--- config.mk ---
export PLATFORM = ihp-sg13g2
export DESIGN_NAME = frac_logic_cfg_loader
export DESIGN_NICKNAME = d
export VERILOG_FILES = /design/src/rtl/frac_logic_cfg_pkg.sv /design/src/rtl/frac_logic_cfg_shadow.sv /design/src/rtl/frac_logic_cfg_loader.sv
export SDC_FILE = /design/constraint.sdc
export NUM_CORES = 1
export LEC_CHECK = 0
export ABC_AREA = 1
export BUFFER_PORTS_ARGS = -buffer_cell sg13g2_buf_4
export CORE_AREA = 20 20 160 163
export CTS_CLUSTER_SIZE = 4
export DETAILED_ROUTE_END_ITERATION = 8
export DIE_AREA = 0 0 180 183
export HOLD_SLACK_MARGIN = 0.03
export PLACE_DENSITY_LB_ADDON = 0.08
export SYNTH_ARGS = -nofsm -noshare
export SYNTH_HDL_FRONTEND = slang
export SYNTH_HIERARCHICAL = 1
export SYNTH_SLANG_ARGS = --single-unit
--- constraint.sdc ---
create_clock -name prog_clk -period 1.5 [get_ports prog_clk]
set_input_delay 0.075 -clock prog_clk [delete_from_list [all_inputs] [get_ports prog_clk]]
set_output_delay 0.075 -clock prog_clk [all_outputs]
set_load 0.005 [all_outputs]
--- src/rtl/frac_logic_cfg_pkg.sv ---
// Shared types and constants for the frac_logic configuration loader.
// Field indices describe the layout of one configuration frame.
package frac_logic_cfg_pkg;

  localparam int FRAC_LOGIC_CFG_BITS = 34;
  localparam int LUT_LSB             = 0;
  localparam int LUT_MSB             = 32;
  localparam int OUTMUX_SEL          = 33;

  typedef enum logic [1:0] {
    IDLE   = 2'd0,
    SHIFT  = 2'd1,
    PARITY = 2'd2,
    COMMIT = 2'd3
  } cfg_state_e;

endpackage

--- src/rtl/frac_logic_cfg_shadow.sv ---
// Shadow shift register for one configuration frame, plus the daisy-chain
// tail flop and the running even-parity accumulator over the data bits.
module frac_logic_cfg_shadow
  import frac_logic_cfg_pkg::*;
#(
  parameter int NUM_BITS = FRAC_LOGIC_CFG_BITS
) (
  input  logic                clk_i,
  input  logic                rst_ni,
  input  logic                clear_i,
  input  logic                shift_i,
  input  logic                bit_i,
  output logic [NUM_BITS-1:0] shadow_o,
  output logic                tail_o,
  output logic                parity_o
);

  logic [NUM_BITS-1:0] shadow_q, shadow_d;
  logic                tail_q, tail_d;
  logic                parity_q, parity_d;

  // New bits enter at the top so the first bit of a frame ends up in bit 0.
  generate
    for (genvar gi = 0; gi < NUM_BITS; gi++) begin : g_shift
      if (gi == NUM_BITS - 1) begin : g_top
        assign shadow_d[gi] = shift_i ? bit_i : shadow_q[gi];
      end else begin : g_mid
        assign shadow_d[gi] = shift_i ? shadow_q[gi+1] : shadow_q[gi];
      end
    end
  endgenerate

  always_comb begin
    tail_d   = tail_q;
    parity_d = parity_q;
    if (clear_i) begin
      parity_d = 1'b0;
    end else if (shift_i) begin
      tail_d   = shadow_q[0];
      parity_d = parity_q ^ bit_i;
    end
  end

  always_ff @(posedge clk_i or negedge rst_ni) begin
    if (!rst_ni) begin
      shadow_q <= '0;
      tail_q   <= 1'b0;
      parity_q <= 1'b0;
    end else begin
      shadow_q <= shadow_d;
      tail_q   <= tail_d;
      parity_q <= parity_d;
    end
  end

  assign shadow_o = shadow_q;
  assign tail_o   = tail_q;
  assign parity_o = parity_q;

endmodule

--- src/rtl/frac_logic_cfg_loader.sv ---
// Serial configuration loader for a frac_logic tile: framed shift-in, parity
// check and atomic commit onto true/complement configuration buses.
module frac_logic_cfg_loader
  import frac_logic_cfg_pkg::*;
#(
  parameter int NUM_BITS  = FRAC_LOGIC_CFG_BITS,
  parameter bit PARITY_EN = 1'b1
) (
  input  logic                prog_clk,
  input  logic                prog_reset_n,
  input  logic                cfg_start,
  input  logic                ccff_head,
  input  logic                ccff_valid,
  output logic                ccff_ready,
  output logic                ccff_tail,
  output logic [NUM_BITS-1:0] mem_out,
  output logic [NUM_BITS-1:0] mem_outb,
  output logic                cfg_done,
  output logic                cfg_err
);

  localparam int              CNT_W    = (NUM_BITS > 2) ? $clog2(NUM_BITS) : 1;
  localparam logic [CNT_W-1:0] CNT_LAST = CNT_W'(NUM_BITS - 1);

  cfg_state_e          state_q, state_d;
  logic [CNT_W-1:0]    cnt_q, cnt_d;
  logic [NUM_BITS-1:0] mem_q, mem_d;
  logic [NUM_BITS-1:0] memb_q, memb_d;
  logic                done_q, done_d;
  logic                err_q, err_d;
  logic                pend_q, pend_d;

  logic                sh_clear, sh_shift, sh_parity;
  logic [NUM_BITS-1:0] sh_shadow;
  logic                accept;

  assign ccff_ready = (state_q == SHIFT) || (state_q == PARITY);
  assign accept     = ccff_valid & ccff_ready;

  frac_logic_cfg_shadow #(
    .NUM_BITS(NUM_BITS)
  ) u_shadow (
    .clk_i   (prog_clk),
    .rst_ni  (prog_reset_n),
    .clear_i (sh_clear),
    .shift_i (sh_shift),
    .bit_i   (ccff_head),
    .shadow_o(sh_shadow),
    .tail_o  (ccff_tail),
    .parity_o(sh_parity)
  );

  always_comb begin
    state_d  = state_q;
    cnt_d    = cnt_q;
    mem_d    = mem_q;
    memb_d   = memb_q;
    done_d   = 1'b0;
    err_d    = err_q;
    pend_d   = 1'b0;
    sh_clear = 1'b0;
    sh_shift = 1'b0;
    unique case (state_q)
      IDLE: begin
        // A start seen during COMMIT is replayed here one cycle late.
        if (cfg_start || pend_q) begin
          state_d  = SHIFT;
          cnt_d    = '0;
          sh_clear = 1'b1;
          err_d    = 1'b0;
        end
      end
      SHIFT: begin
        if (cfg_start) begin
          cnt_d    = '0;
          sh_clear = 1'b1;
          err_d    = 1'b0;
        end else if (accept) begin
          sh_shift = 1'b1;
          if (cnt_q == CNT_LAST) begin
            cnt_d   = '0;
            state_d = PARITY_EN ? PARITY : COMMIT;
          end else begin
            cnt_d = cnt_q + 1'b1;
          end
        end
      end
      PARITY: begin
        if (cfg_start) begin
          state_d  = SHIFT;
          cnt_d    = '0;
          sh_clear = 1'b1;
          err_d    = 1'b0;
        end else if (accept) begin
          if ((sh_parity ^ ccff_head) == 1'b0) begin
            state_d = COMMIT;
          end else begin
            err_d   = 1'b1;
            state_d = IDLE;
          end
        end
      end
      COMMIT: begin
        mem_d   = sh_shadow;
        memb_d  = ~sh_shadow;
        done_d  = 1'b1;
        pend_d  = cfg_start;
        state_d = IDLE;
      end
      default: state_d = IDLE;
    endcase
  end

  always_ff @(posedge prog_clk or negedge prog_reset_n) begin
    if (!prog_reset_n) begin
      state_q <= IDLE;
      cnt_q   <= '0;
      mem_q   <= '0;
      memb_q  <= '1;
      done_q  <= 1'b0;
      err_q   <= 1'b0;
      pend_q  <= 1'b0;
    end else begin
      state_q <= state_d;
      cnt_q   <= cnt_d;
      mem_q   <= mem_d;
      memb_q  <= memb_d;
      done_q  <= done_d;
      err_q   <= err_d;
      pend_q  <= pend_d;
    end
  end

  assign mem_out  = mem_q;
  assign mem_outb = memb_q;
  assign cfg_done = done_q;
  assign cfg_err  = err_q;

endmodule
# ---- Word-level counts from Yosys, hierarchy flattened
# Cells that the tools add are included.
dict set report word_totals {
  rom_bits 0
  latchBits 0
  ram_bits 0
  mem_count 0
  register_bits 115
}
dict set report classes {
  n_bitwise 4
  n_eq_ne 13
  n_mux 30
  add_sub_neg 1
  reduce_logical 10
  n_div 0
  n_mul 0
  magnitude_cmp 0
  n_shift 0
}
# operator count
set op_table {}
lappend op_table {{34-bit inverter} 1}
lappend op_table {{6-bit 2-to-1 mux} 5}
lappend op_table {{6-bit case mux with 3 select lines} 1}
lappend op_table {{1-bit 2-to-1 mux} 14}
lappend op_table {{2-bit 2-to-1 mux} 7}
lappend op_table {{2-bit inequality test, second input constant} 5}
lappend op_table {{5-bit AND reduction} 2}
lappend op_table {{2-bit case mux with 4 select lines} 1}
lappend op_table {{6-bit by 1-bit adder with 6-bit output, second input constant} 1}
lappend op_table {{6-bit equality test, second input constant} 1}
lappend op_table {{3-bit inequality test, second input constant} 2}
lappend op_table {{2-bit equality test, second input constant} 2}
lappend op_table {{4-bit AND reduction} 1}
lappend op_table {{3-bit by 2-bit inequality test with 1-bit output, second input constant} 1}
lappend op_table {{1-bit case mux with 3 select lines} 1}
lappend op_table {{3-bit nonzero test} 1}
lappend op_table {{2-bit by 1-bit equality test with 1-bit output, second input constant} 1}
lappend op_table {{2-bit logical NOT} 1}
lappend op_table {{1-bit logical OR} 2}
lappend op_table {{2-bit by 1-bit inequality test with 1-bit output, second input constant} 1}
lappend op_table {{1-bit case mux with 2 select lines} 1}
lappend op_table {{2-bit AND reduction} 1}
lappend op_table {{2-bit nonzero test} 1}
lappend op_table {{2-bit OR reduction} 1}
lappend op_table {{other kinds (3)} 3}

# ---- Logic depth before layout (Yosys ltp)
# Gate-level depths: netlist (run 1).
dict set report logic_depth {
  word_depth 8
  ltp_mapped 9
  mapped_depth_nobuf 8
}

# ---- Hierarchy
# Netlist (run 1), hierarchy kept.
# module instances cells_each seq_area_each_um2 area_each_um2
set modules_own_cells {}
lappend modules_own_cells {frac_logic_cfg_loader 1 340 3870.1 5902.2}
lappend modules_own_cells {frac_logic_cfg_shadow 1 90 1763.6 2683.5}

# ---- Worst setup path after synthesis (run 1)
# No wires, ideal clock.
dict set report synth_timing {
  kind {reg2reg}
  from {register state_q[0]}
  to {register u_shadow.shadow_q[10], in the netlist u_shadow/shadow_o[10]}
  path_stages_with_launch 8
  synth_period_minus_slack_ns 1.083
  t_arrival_ns 0.962
  path_buffers 2
  slack_ns 0.417
  t_required_ns 1.378
  cell_sequence {dfrbpq_1 inv_4 nor2_2 nand2_2 nor2_1 buf_16 buf_16 mux2_1}
}
dict set report synth_via {
  elab_chain_cells 6
  elab_cells_between_ends 7
}
# item line
set synth_rtl {}
lappend synth_rtl {{start, declared} frac_logic_cfg_loader.sv:25} ;# cfg_state_e state_q, state_d;
lappend synth_rtl {{start signal, assigned} frac_logic_cfg_loader.sv:124} ;# state_q <= state_d;
lappend synth_rtl {{2-bit by 1-bit equality test with 1-bit output / 2-bit equality test (equally long branches)} {frac_logic_cfg_loader.sv:37, frac_logic_cfg_loader.sv:63}}
lappend synth_rtl {{1-bit logical OR} frac_logic_cfg_loader.sv:37} ;# assign ccff_ready = (state_q == SHIFT) || (state_q == PARITY);
lappend synth_rtl {{1-bit bitwise AND} frac_logic_cfg_loader.sv:38} ;# assign accept = ccff_valid & ccff_ready;
lappend synth_rtl {{1-bit 2-to-1 mux} frac_logic_cfg_loader.sv:78} ;# end else if (accept) begin
lappend synth_rtl {{1-bit 2-to-1 mux} frac_logic_cfg_loader.sv:74} ;# if (cfg_start) begin
lappend synth_rtl {{1-bit 2-to-1 mux *} frac_logic_cfg_loader.sv:63} ;# unique case (state_q)
lappend synth_rtl {{net sh_shift} frac_logic_cfg_loader.sv:33} ;# logic sh_clear, sh_shift, sh_parity;
lappend synth_rtl {{end signal, assigned} frac_logic_cfg_shadow.sv:50} ;# shadow_q <= shadow_d;
lappend synth_rtl {{end, declared} frac_logic_cfg_shadow.sv:18} ;# logic [NUM_BITS-1:0] shadow_q, shadow_d;
# The timed path passes the listed nets; every way through them passes the cells marked *.
# A chain may end at the register's enable or synchronous reset.

# ---- Worst setup path in the final report (run 1)
dict set report layout_timing {
  from {register state_q[0]}
  to {register u_shadow.shadow_q[14], in the netlist u_shadow/shadow_o[14]}
}
# The elaborated chain is that of the path after synthesis.

==> results of run 1 <==
==> worst max-delay path, cell delays in order, from the launching register on <==
cell	delay, ns
dfrbpq_1	0.24
inv_4	0.05
nor2_2	0.07
nand2_2	0.10
nor2_1	0.10
buf_2	0.17
buf_2	0.17
mux2_1	0.18
==> kinds of logic after synthesis <==
family / synth area share
muxes: 0.06340
and+or+nand+nor: 0.09150
AOI/OAI and AO/OA: 0.08939
DFF: 0.6562
buffers and inverters: 0.09446
xor gates and xnor gates: 0.005072
==> registers in the layout, summed over array words and instances, names as in the netlist <==
name	flops
cfg_done	1
cfg_err	1
cnt_q	6
mem_out	34
mem_outb	34
pend_q	1
state_q	2
u_shadow/parity_o	1
u_shadow/shadow_o	34
u_shadow/tail_o	1
==> through the flow <==
| step | hold WS (ns) | setup WS [ns] | utilization |
|---|---|---|---|
| floorplan | 0.1720 | 0.4167 | - |
| global placement | 0.2767 | 0.3298 | 0.4983 |
| detailed placement | 0.2784 | 0.2846 | 0.4983 |
| CTS | 0.2819 | 0.2844 | 0.5822 |
| global route | 0.2822 | 0.1807 | 0.5822 |
| finish | 0.2842 | 0.3004 | 0.5822 |
==> power by group <==
part	internal [W]	switching, W
Clock	0.00318	0.00120
Sequential	0.00507	0.000233
Combinational	0.000815	0.000740
Total	0.00906	0.00218
==> metal layers <==
layer	track usage	wire, um	part of all wire
Metal5	0	0	0
Metal4	0	101	0.0074
Metal3	0.09462	6168	0.45
Metal2	0.1470	7452	0.54
==> synth_stat cells <==
library cell,number,area share
a21oi_1,8,0.0085
a21oi_2,1,0.0017
buf_1,1,0.00085
buf_16,5,0.026
buf_2,8,0.0085
buf_4,1,0.0017
buf_8,1,0.0027
dfrbpq_1,115,0.66
inv_1,81,0.051
inv_2,2,0.0017
inv_4,1,0.0013
mux2_1,30,0.063
nand2_1,55,0.046
nand2_2,3,0.0038
nand2b_1,4,0.0042
nand2b_2,1,0.0017
nand3_1,8,0.0085
nand3b_1,1,0.0015
nor2_1,17,0.014
nor2_2,3,0.0038
nor2b_1,4,0.0042
nor3_1,1,0.0011
nor3_2,1,0.0019
o21ai_1,75,0.079
xnor2_1,1,0.0017
xor2_1,2,0.0034
==> area by class of cell <==
cell class              instances  area [um2]  area share
repair buffers                129        1559      0.1370
multi-input cells             215        2141      0.1882
clock buffers                  49        1504      0.1322
inverters                      84       466.3     0.04100
flip-flops and latches        115        5634      0.4953
clock inverters                13       70.76    0.006221
==> worst paths after layout <==
check | startpoint | end | slack [ns]
worst max-delay path | state_q[0] | u_shadow/shadow_o[14] | 0.30
min in group asynchronous | prog_reset_n | mem_out[8] | 0.37
worst min-delay path | cfg_err | cfg_err | 0.28
worst max register to register | state_q[0] | u_shadow/shadow_o[14] | 0.30
max in group asynchronous | prog_reset_n | mem_outb[21] | 0.70
worst min register to register | cfg_err | cfg_err | 0.28
==> run_results.csv, run 1 <==
group,metric,value,unit
routing,first_pass_iters,4,
timing,finalCritPeriodShare,0.7998,
die,die_y,183,um
timing,fin_tns_setup,0,ns
final_layout,layout_commonest_cell,"dfrbpq_1",
timing,drv_slew,0,
logic_synthesis,seq_area_frac_synth,0.6562,
routing,totalWireLength,13720,um
final_layout,nNetsFinal,599,
routing,first_iter_violations,125,
setup_path,worstSetupPathType,"flop to flop",
cts,cts_resized,0,
hold_path,hold_class,"flop to flop",
cts,cts_root_buffer,"buf_8",
final_layout,fillers,1007,
job,cap_violations,0,
outcome,violations,"fanout limit",
timing,tightest_slew,0.2221,ns
setup_path,worstPathArrival,1.43,ns
setup_path,cp-start-kind,"flop",
placement,post_dp_cell_area,9734,um2
logic_synthesis,synth_cell_types,26,
timing,hold_viol,0,
logic_synthesis,ys_warn_count,4,
routing,route.detailed.drc,0,
placement,placed_cells,539,
timing,fmax,833.6,MHz
die,rows,37,
grt,grt_use_total,0.05880,
die,die-area,32940,um2
placement,port-buffer-count,76,
timing,skew,0.01181,ns
grt,grt_pass1_wl,22310,um
die,nWellTaps,0,
power,power_leakage,602.3,nW
routing,ant_nets,0,
power,finalPower,0.01124,W
final_layout,diodes,0,
cts,path_clk_slew,0.02,ns
hold_path,holdPathStages,2,
timing,rsz0062_at_grt,"no",
final_layout,final_cell_mix,"115 x dfrbpq_1, 94 x inv_1, 77 x buf_4",
logic_synthesis,syn_nets,435,
timing,period_minus_slack,1.200,ns
cts,numCtsBuffers,49,
timing,final-setup-viol-count,0,
grt,grt_pass1_vias,3527,
routing,wl_per_cell,22.68,um
final_layout,fin_area,11370,um2
cts,clkLatencyLatePin,0.36,ns
timing,relSlewSlack,0.9114,
grt,grt_max_degree,17,
setup_path,crit_fanout,8,
die,core_area,19540,um2
outcome,status,"finished with violations",
timing,drv_fanout,1,
power,power_density,987.8,nW/um2
grt,overflow,0,
cts,cts.htree.levels,5,
cts,cts_setup_buffers,0,
final_layout,drive_gt1_frac,0.2397,
placement,gp_congestion,0.5042,
cts,cts_hold_buf,4,
cts,clkSinkCount,115,
die,start_util,0.4395,
cts,ctsLongestPathBuffers,3,
placement,place_hpwl,10130,um
setup_path,worstRegToRegCells,7,
die,die_width,180,um
routing,drt-vias-per-instance,5.294,
routing,vias,3203,
setup_path,required,1.73,ns
cts,cts_tree,"done",
logic_synthesis,syn_avg_cell_area,19.97,um2
die,ios,77,
final_layout,syn2layout_area_growth,32.48,%
power,peakVddDrop,0.01270,V
final_layout,layoutNonFillerInstCount,605,
setup_path,worst_setup_path_end_kind,"flop",
logic_synthesis,ys_ff_latch,115,
logic_synthesis,syn_area,8586,um2
logic_synthesis,synth_cells,430,
grt,antenna_found_initial,0,
Note: power is estimated with default switching activity, not from simulation.
==> run 2, diff against run 1 <==
- clock period: 1.5 -> 1 ns (I/O delays scaled with it)
==> run 2 against run 1 <==
The run still ends with fanout limit unresolved. Clock skew fell by 0.0061 ns. Count of clock-buffer cells in the layout did not move. Hold slack got worse by 0.0067 ns. Core utilization rose by 1.4 points. First-iteration DRC count fell by 16%. Critical path depth did not move. Sequential cell count did not move. Clock power rose by 50%. Total power rose by 53%. Sequential power rose by 50%. Fmax rose by 24%. Die area did not move.
==> run_results.csv, run 2 (same netlist as run 1, synthesis figures left out) <==
group,metric,value,unit
power,peakVddDrop,0.01645,V
final_layout,final_cell_mix,"113 x dfrbpq_1, 94 x inv_1, 84 x buf_4",
cts,clkLatencyLatePin,0.36,ns
hold_path,hold_class,"input port to flop",
final_layout,final_core_util,0.5965,
grt,grt_pass1_wl,23320,um
timing,drv_slew,0,
cts,path_clk_slew,0.02,ns
routing,routed-wl-metal3,6240,um
routing,drt-vias-per-instance,5.327,
power,power_density,1476,nW/um2
final_layout,drive_gt1_frac,0.2801,
die,ios,77,
die,die-area,32940,um2
routing,totalWireLength,14240,um
timing,skew,0.005727,ns
grt,grt_max_degree,17,
cts,clkSinkCount,115,
cts,cts_root_buffer,"buf_8",
grt,antenna_found_initial,0,
timing,hold_viol,0,
timing,period_minus_slack,0.9663,ns
final_layout,fillers,1014,
cts,cts.htree.levels,5,
routing,ant_nets,0,
timing,rsz0062_at_grt,"yes",
setup_path,worstPathArrival,1.21,ns
grt,grt_use_total,0.06144,
job,cap_violations,0,
outcome,status,"finished with violations",
routing,first_pass_iters,4,
die,start_util,0.4395,
placement,gp_congestion,0.5085,
timing,final-setup-viol-count,0,
timing,fin_tns_setup,0,ns
routing,wl_per_cell,23.19,um
setup_path,worst_setup_path_end_kind,"flop",
cts,numCtsBuffers,49,
setup_path,cp-start-kind,"flop",
placement,place_hpwl,10450,um
final_layout,multi_input_area,2156,um2
routing,vias,3271,
timing,relSlewSlack,0.9076,
routing,drt-metal2-wl,7871,um
final_layout,regArea,5637,um2
die,die_y,183,um
die,nWellTaps,0,
final_layout,layout_commonest_cell,"dfrbpq_1",
timing,tightest_slew,0.2317,ns
placement,post_dp_cell_area,9959,um2
power,finalPower,0.01720,W
final_layout,layoutNonFillerInstCount,614,
die,core_area,19540,um2
timing,drv_fanout,1,
routing,first_iter_violations,105,
timing,finalCritPeriodShare,0.9663,
setup_path,worstSetupPathType,"flop to flop",
final_layout,syn2layout_area_growth,35.74,%
cts,cts_tree,"done",
cts,ctsLongestPathBuffers,3,
die,die_width,180,um
power,power_leakage,588.7,nW
routing,wl_metal4,127,um
final_layout,nNetsFinal,608,
setup_path,crit_fanout,8,
setup_path,required,1.24,ns
final_layout,fin_area,11650,um2
die,rows,37,
placement,placed_cells,548,
grt,overflow,0,
outcome,violations,"fanout limit",
timing,fmax,1035,MHz
grt,grt_pass1_vias,3723,
routing,route.detailed.drc,0,
final_layout,diodes,0,
placement,port-buffer-count,76,
run 2: cell count changes in the layout (fill, tap and decap cells not counted), sizes merged:
cell	before	now
buf	174	183
run 2: worst paths after layout:
path,to,from,depth (start not counted),slack (ns)
worst max-delay path,u_shadow/shadow_o[5],state_q[0],7,0.03
worst min-delay path,pend_q,cfg_start,4,0.28
worst max register to register,u_shadow/shadow_o[5],state_q[0],7,0.03
worst min register to register,cfg_err,cfg_err,2,0.29
max in group asynchronous,u_shadow/shadow_o[2],prog_reset_n,4,0.33
min in group asynchronous,u_shadow/shadow_o[23],prog_reset_n,3,0.37
run 2: routing by layer:
layer	global-route usage	up-vias	share of wire
Metal1	-	1814	-
Metal2	0.1516	1443	0.55
Metal3	0.1004	14	0.44
Metal4	0	0	0.0089
Metal5	0	-	0
run 2: what timing repair did:
item / CTS / global route
endpoints found under the setup margin: 2 / 86
gates resized for setup: 1 / 14
hold buffers: 4 / 0
hold endpoints to repair: 8 / 0
setup buffers: 0 / 0
run 2: per-stage QoR:
| step | hold slack (ns) | setup WS, ns |
|---|---|---|
| 2_1_floorplan | 0.1470 | 0.004651 |
| 3_3_place_gp | 0.2499 | 0.02006 |
| 3_5_place_dp | 0.2535 | -0.005865 |
| 4_1_cts | 0.2651 | 0.002503 |
| 5_1_grt | 0.2777 | -0.02262 |
| 6_report | 0.2775 | 0.03372 |
run 2: final cells by class:
class                      count  share of cell area
multi-input combinational    215              0.1850
clock buffer                  49              0.1291
sequential                   115              0.4837
inverter                      84             0.04032
timing repair buffer         138              0.1558
clock inverter                13            0.006072
run 2: critical path, stage by stage, from the launching register on:
cell and delay (ns):
dfrbpq_2 0.20, inv_4 0.03, nor2_2 0.08, nand2_2 0.07, nor2_2 0.07, buf_4 0.12
buf_4 0.12, mux2_1 0.16
run 2: power by group:
group | internal [W] | total [W] | switching [W]
combinational | 0.00146 | 0.00265 | 0.00119
sequential | 0.00761 | 0.00796 | 0.000355
clock | 0.00477 | 0.00659 | 0.00182
total | 0.0138 | 0.0172 | 0.00337
==> run 3, diff against run 2 <==
- CTS_BUF_LIST: default -> sg13g2_buf_8
- MAX_ROUTING_LAYER: default -> Metal4
==> run 3 against run 2 <==
The flow still finishes with violations (fanout limit). First-iteration DRC count up 4.8%. Total power fell by 7.2%. Count of clock-buffer cells in the layout unchanged. Setup slack got worse by 0.0043 ns. Wire length is 0.80% higher. Cell count rose by 0.98%. Clock skew grew 0.00078 ns. Core utilization is 0.94 points lower. Critical path depth unchanged. Hold slack lost 0.21 ns. Combinational power rose by 5%. Via count is 1.4% higher. Critical path type unchanged. Largest cell class unchanged. Highest routed layer unchanged.
==> run_results.csv, run 3 (same netlist as run 1, synthesis figures left out) <==
group,metric,value,unit
timing,relSlewSlack,0.9071,
die,core_area,19540,um2
timing,rsz0062_at_grt,"yes",
setup_path,worstSetupPathType,"flop to flop",
cts,cts_tree,"done",
die,die-area,32940,um2
setup_path,cp-start-kind,"flop",
timing,fmax,1030,MHz
routing,wl_per_cell,23.15,um
routing,drt-vias-per-instance,5.352,
timing,fin_tns_setup,0,ns
power,power_leakage,594.7,nW
timing,skew,0.006505,ns
routing,drt-metal2-wl,7936,um
routing,wl_metal4,148,um
routing,totalWireLength,14350,um
cts,clkSinkCount,115,
routing,routed-wl-metal3,6268,um
routing,first_pass_iters,4,
cts,cts.htree.levels,5,
cts,ctsLongestPathBuffers,3,
routing,route.detailed.drc,0,
die,start_util,0.4395,
outcome,violations,"fanout limit",
setup_path,crit-reg2reg-launch,"state_q[0]",
placement,port-buffer-count,76,
grt,grt_pass1_vias,3753,
timing,drv_slew,0,
setup_path,crit_fanout,8,
cts,numCtsBuffers,49,
power,finalPower,0.01597,W
hold_path,hold_class,"input port to async pin",
setup_path,worst_setup_path_end_kind,"flop",
setup_path,worstRegToRegCells,7,
routing,dr.max_layer_used,"Metal4",
cts,cts_root_buffer,"buf_8",
final_layout,layout_commonest_cell,"dfrbpq_1",
die,die_width,180,um
die,ios,77,
timing,worst_slack,0.02946,ns
grt,grt_use_total,0.08532,
final_layout,final_core_util,0.5872,
power,peakVddDrop,0.03624,V
cts,clkLatencyLatePin,0.30,ns
die,die_y,183,um
final_layout,final_cell_mix,"113 x dfrbpq_1, 94 x inv_1, 82 x buf_4",
timing,drv_fanout,1,
final_layout,nNetsFinal,614,
routing,vias,3318,
grt,grt_pass1_wl,23430,um
final_layout,drive_gt1_frac,0.2839,
final_layout,diodes,0,
placement,place_hpwl,10450,um
setup_path,worstPathArrival,1.14,ns
setup_path,r2r-end,"u_shadow/shadow_o[5]",
final_layout,syn2layout_area_growth,33.60,%
job,cap_violations,0,
routing,first_iter_violations,110,
setup_path,rrSetupSlack,0.03,ns
die,nWellTaps,0,
timing,period_minus_slack,0.9705,ns
cts,path_clk_slew,0.02,ns
outcome,status,"finished with violations",
power,power_density,1392,nW/um2
die,rows,37,
timing,hold_viol,0,
setup_path,required,1.17,ns
grt,grt_max_degree,17,
timing,tightest_slew,0.2328,ns
placement,post-place-ws,-0.005865,ns
timing,finalCritPeriodShare,0.9705,
grt,overflow,0,
placement,gp_congestion,0.6299,
grt,antenna_found_initial,0,
timing,final-setup-viol-count,0,
routing,ant_nets,0,
-- run 3: power by group --
part           internal [W]  switching (W)
clock               0.00361        0.00162
combinational       0.00155        0.00123
sequential          0.00761       0.000352
total                0.0128        0.00320
-- run 3: worst max path at each step --
| stage | depth (start not counted) | slack (ns) | to | startpoint |
|---|---|---|---|---|
| 3_5_place_dp | 7 | -0.006 | mem_out[21] | state_q[0] |
| 5_1_grt | 8 | -0.03 | u_shadow/tail_o | state_q[0] |
| 2_1_floorplan | 7 | 0.005 | u_shadow/shadow_o[10] | state_q[0] |
| 3_3_place_gp | 7 | 0.02 | mem_out[21] | state_q[0] |
| 6_report | 7 | 0.03 | u_shadow/shadow_o[5] | state_q[0] |
| 4_1_cts | 7 | 0.005 | mem_outb[29] | state_q[0] |
-- run 3: stage by stage --
stage          hold slack (ns)  area, um2  cells
3_3_place_gp            0.2499       9959    548
6_report               0.06632      11470    620
2_1_floorplan           0.1470       8589    430
4_1_cts                0.06730      11250    613
5_1_grt                0.06734      11470    620
3_5_place_dp            0.2535       9959    548
-- run 3: critical path: stages (launching register included) --
cell and delay, ns:
dfrbpq_2 0.19, inv_4 0.03, nor2_2 0.08, nand2_2 0.09, nor2_2 0.12, buf_8 0.12
buf_8 0.08, mux2_1 0.15
-- run 3: layout make-up --
cell class,instances,area [um2]
fillers,1028,8065
flip-flops and latches,115,5637
multi-input cells,215,2163
repair buffers,144,1974
clock buffers,49,1156
inverters,84,469.9
clock inverters,13,70.76
-- run 3: what timing repair did --
item / CTS / global route
gates resized for setup: 3 / 25
setup buffers: 0 / 7
cloned: 0 / 0
pin swaps: 0 / 4
hold endpoints to repair: 4 / 0
endpoints found under the setup margin: 2 / 96
hold buffers: 3 / 0
-- run 3: metal layers --
| layer | vias up | GRT usage |
|---|---|---|
| Metal1 | 1828 | - |
| Metal2 | 1468 | 0.1520 |
| Metal3 | 22 | 0.09928 |
| Metal4 | 0 | 0 |
| Metal5 | - | - |
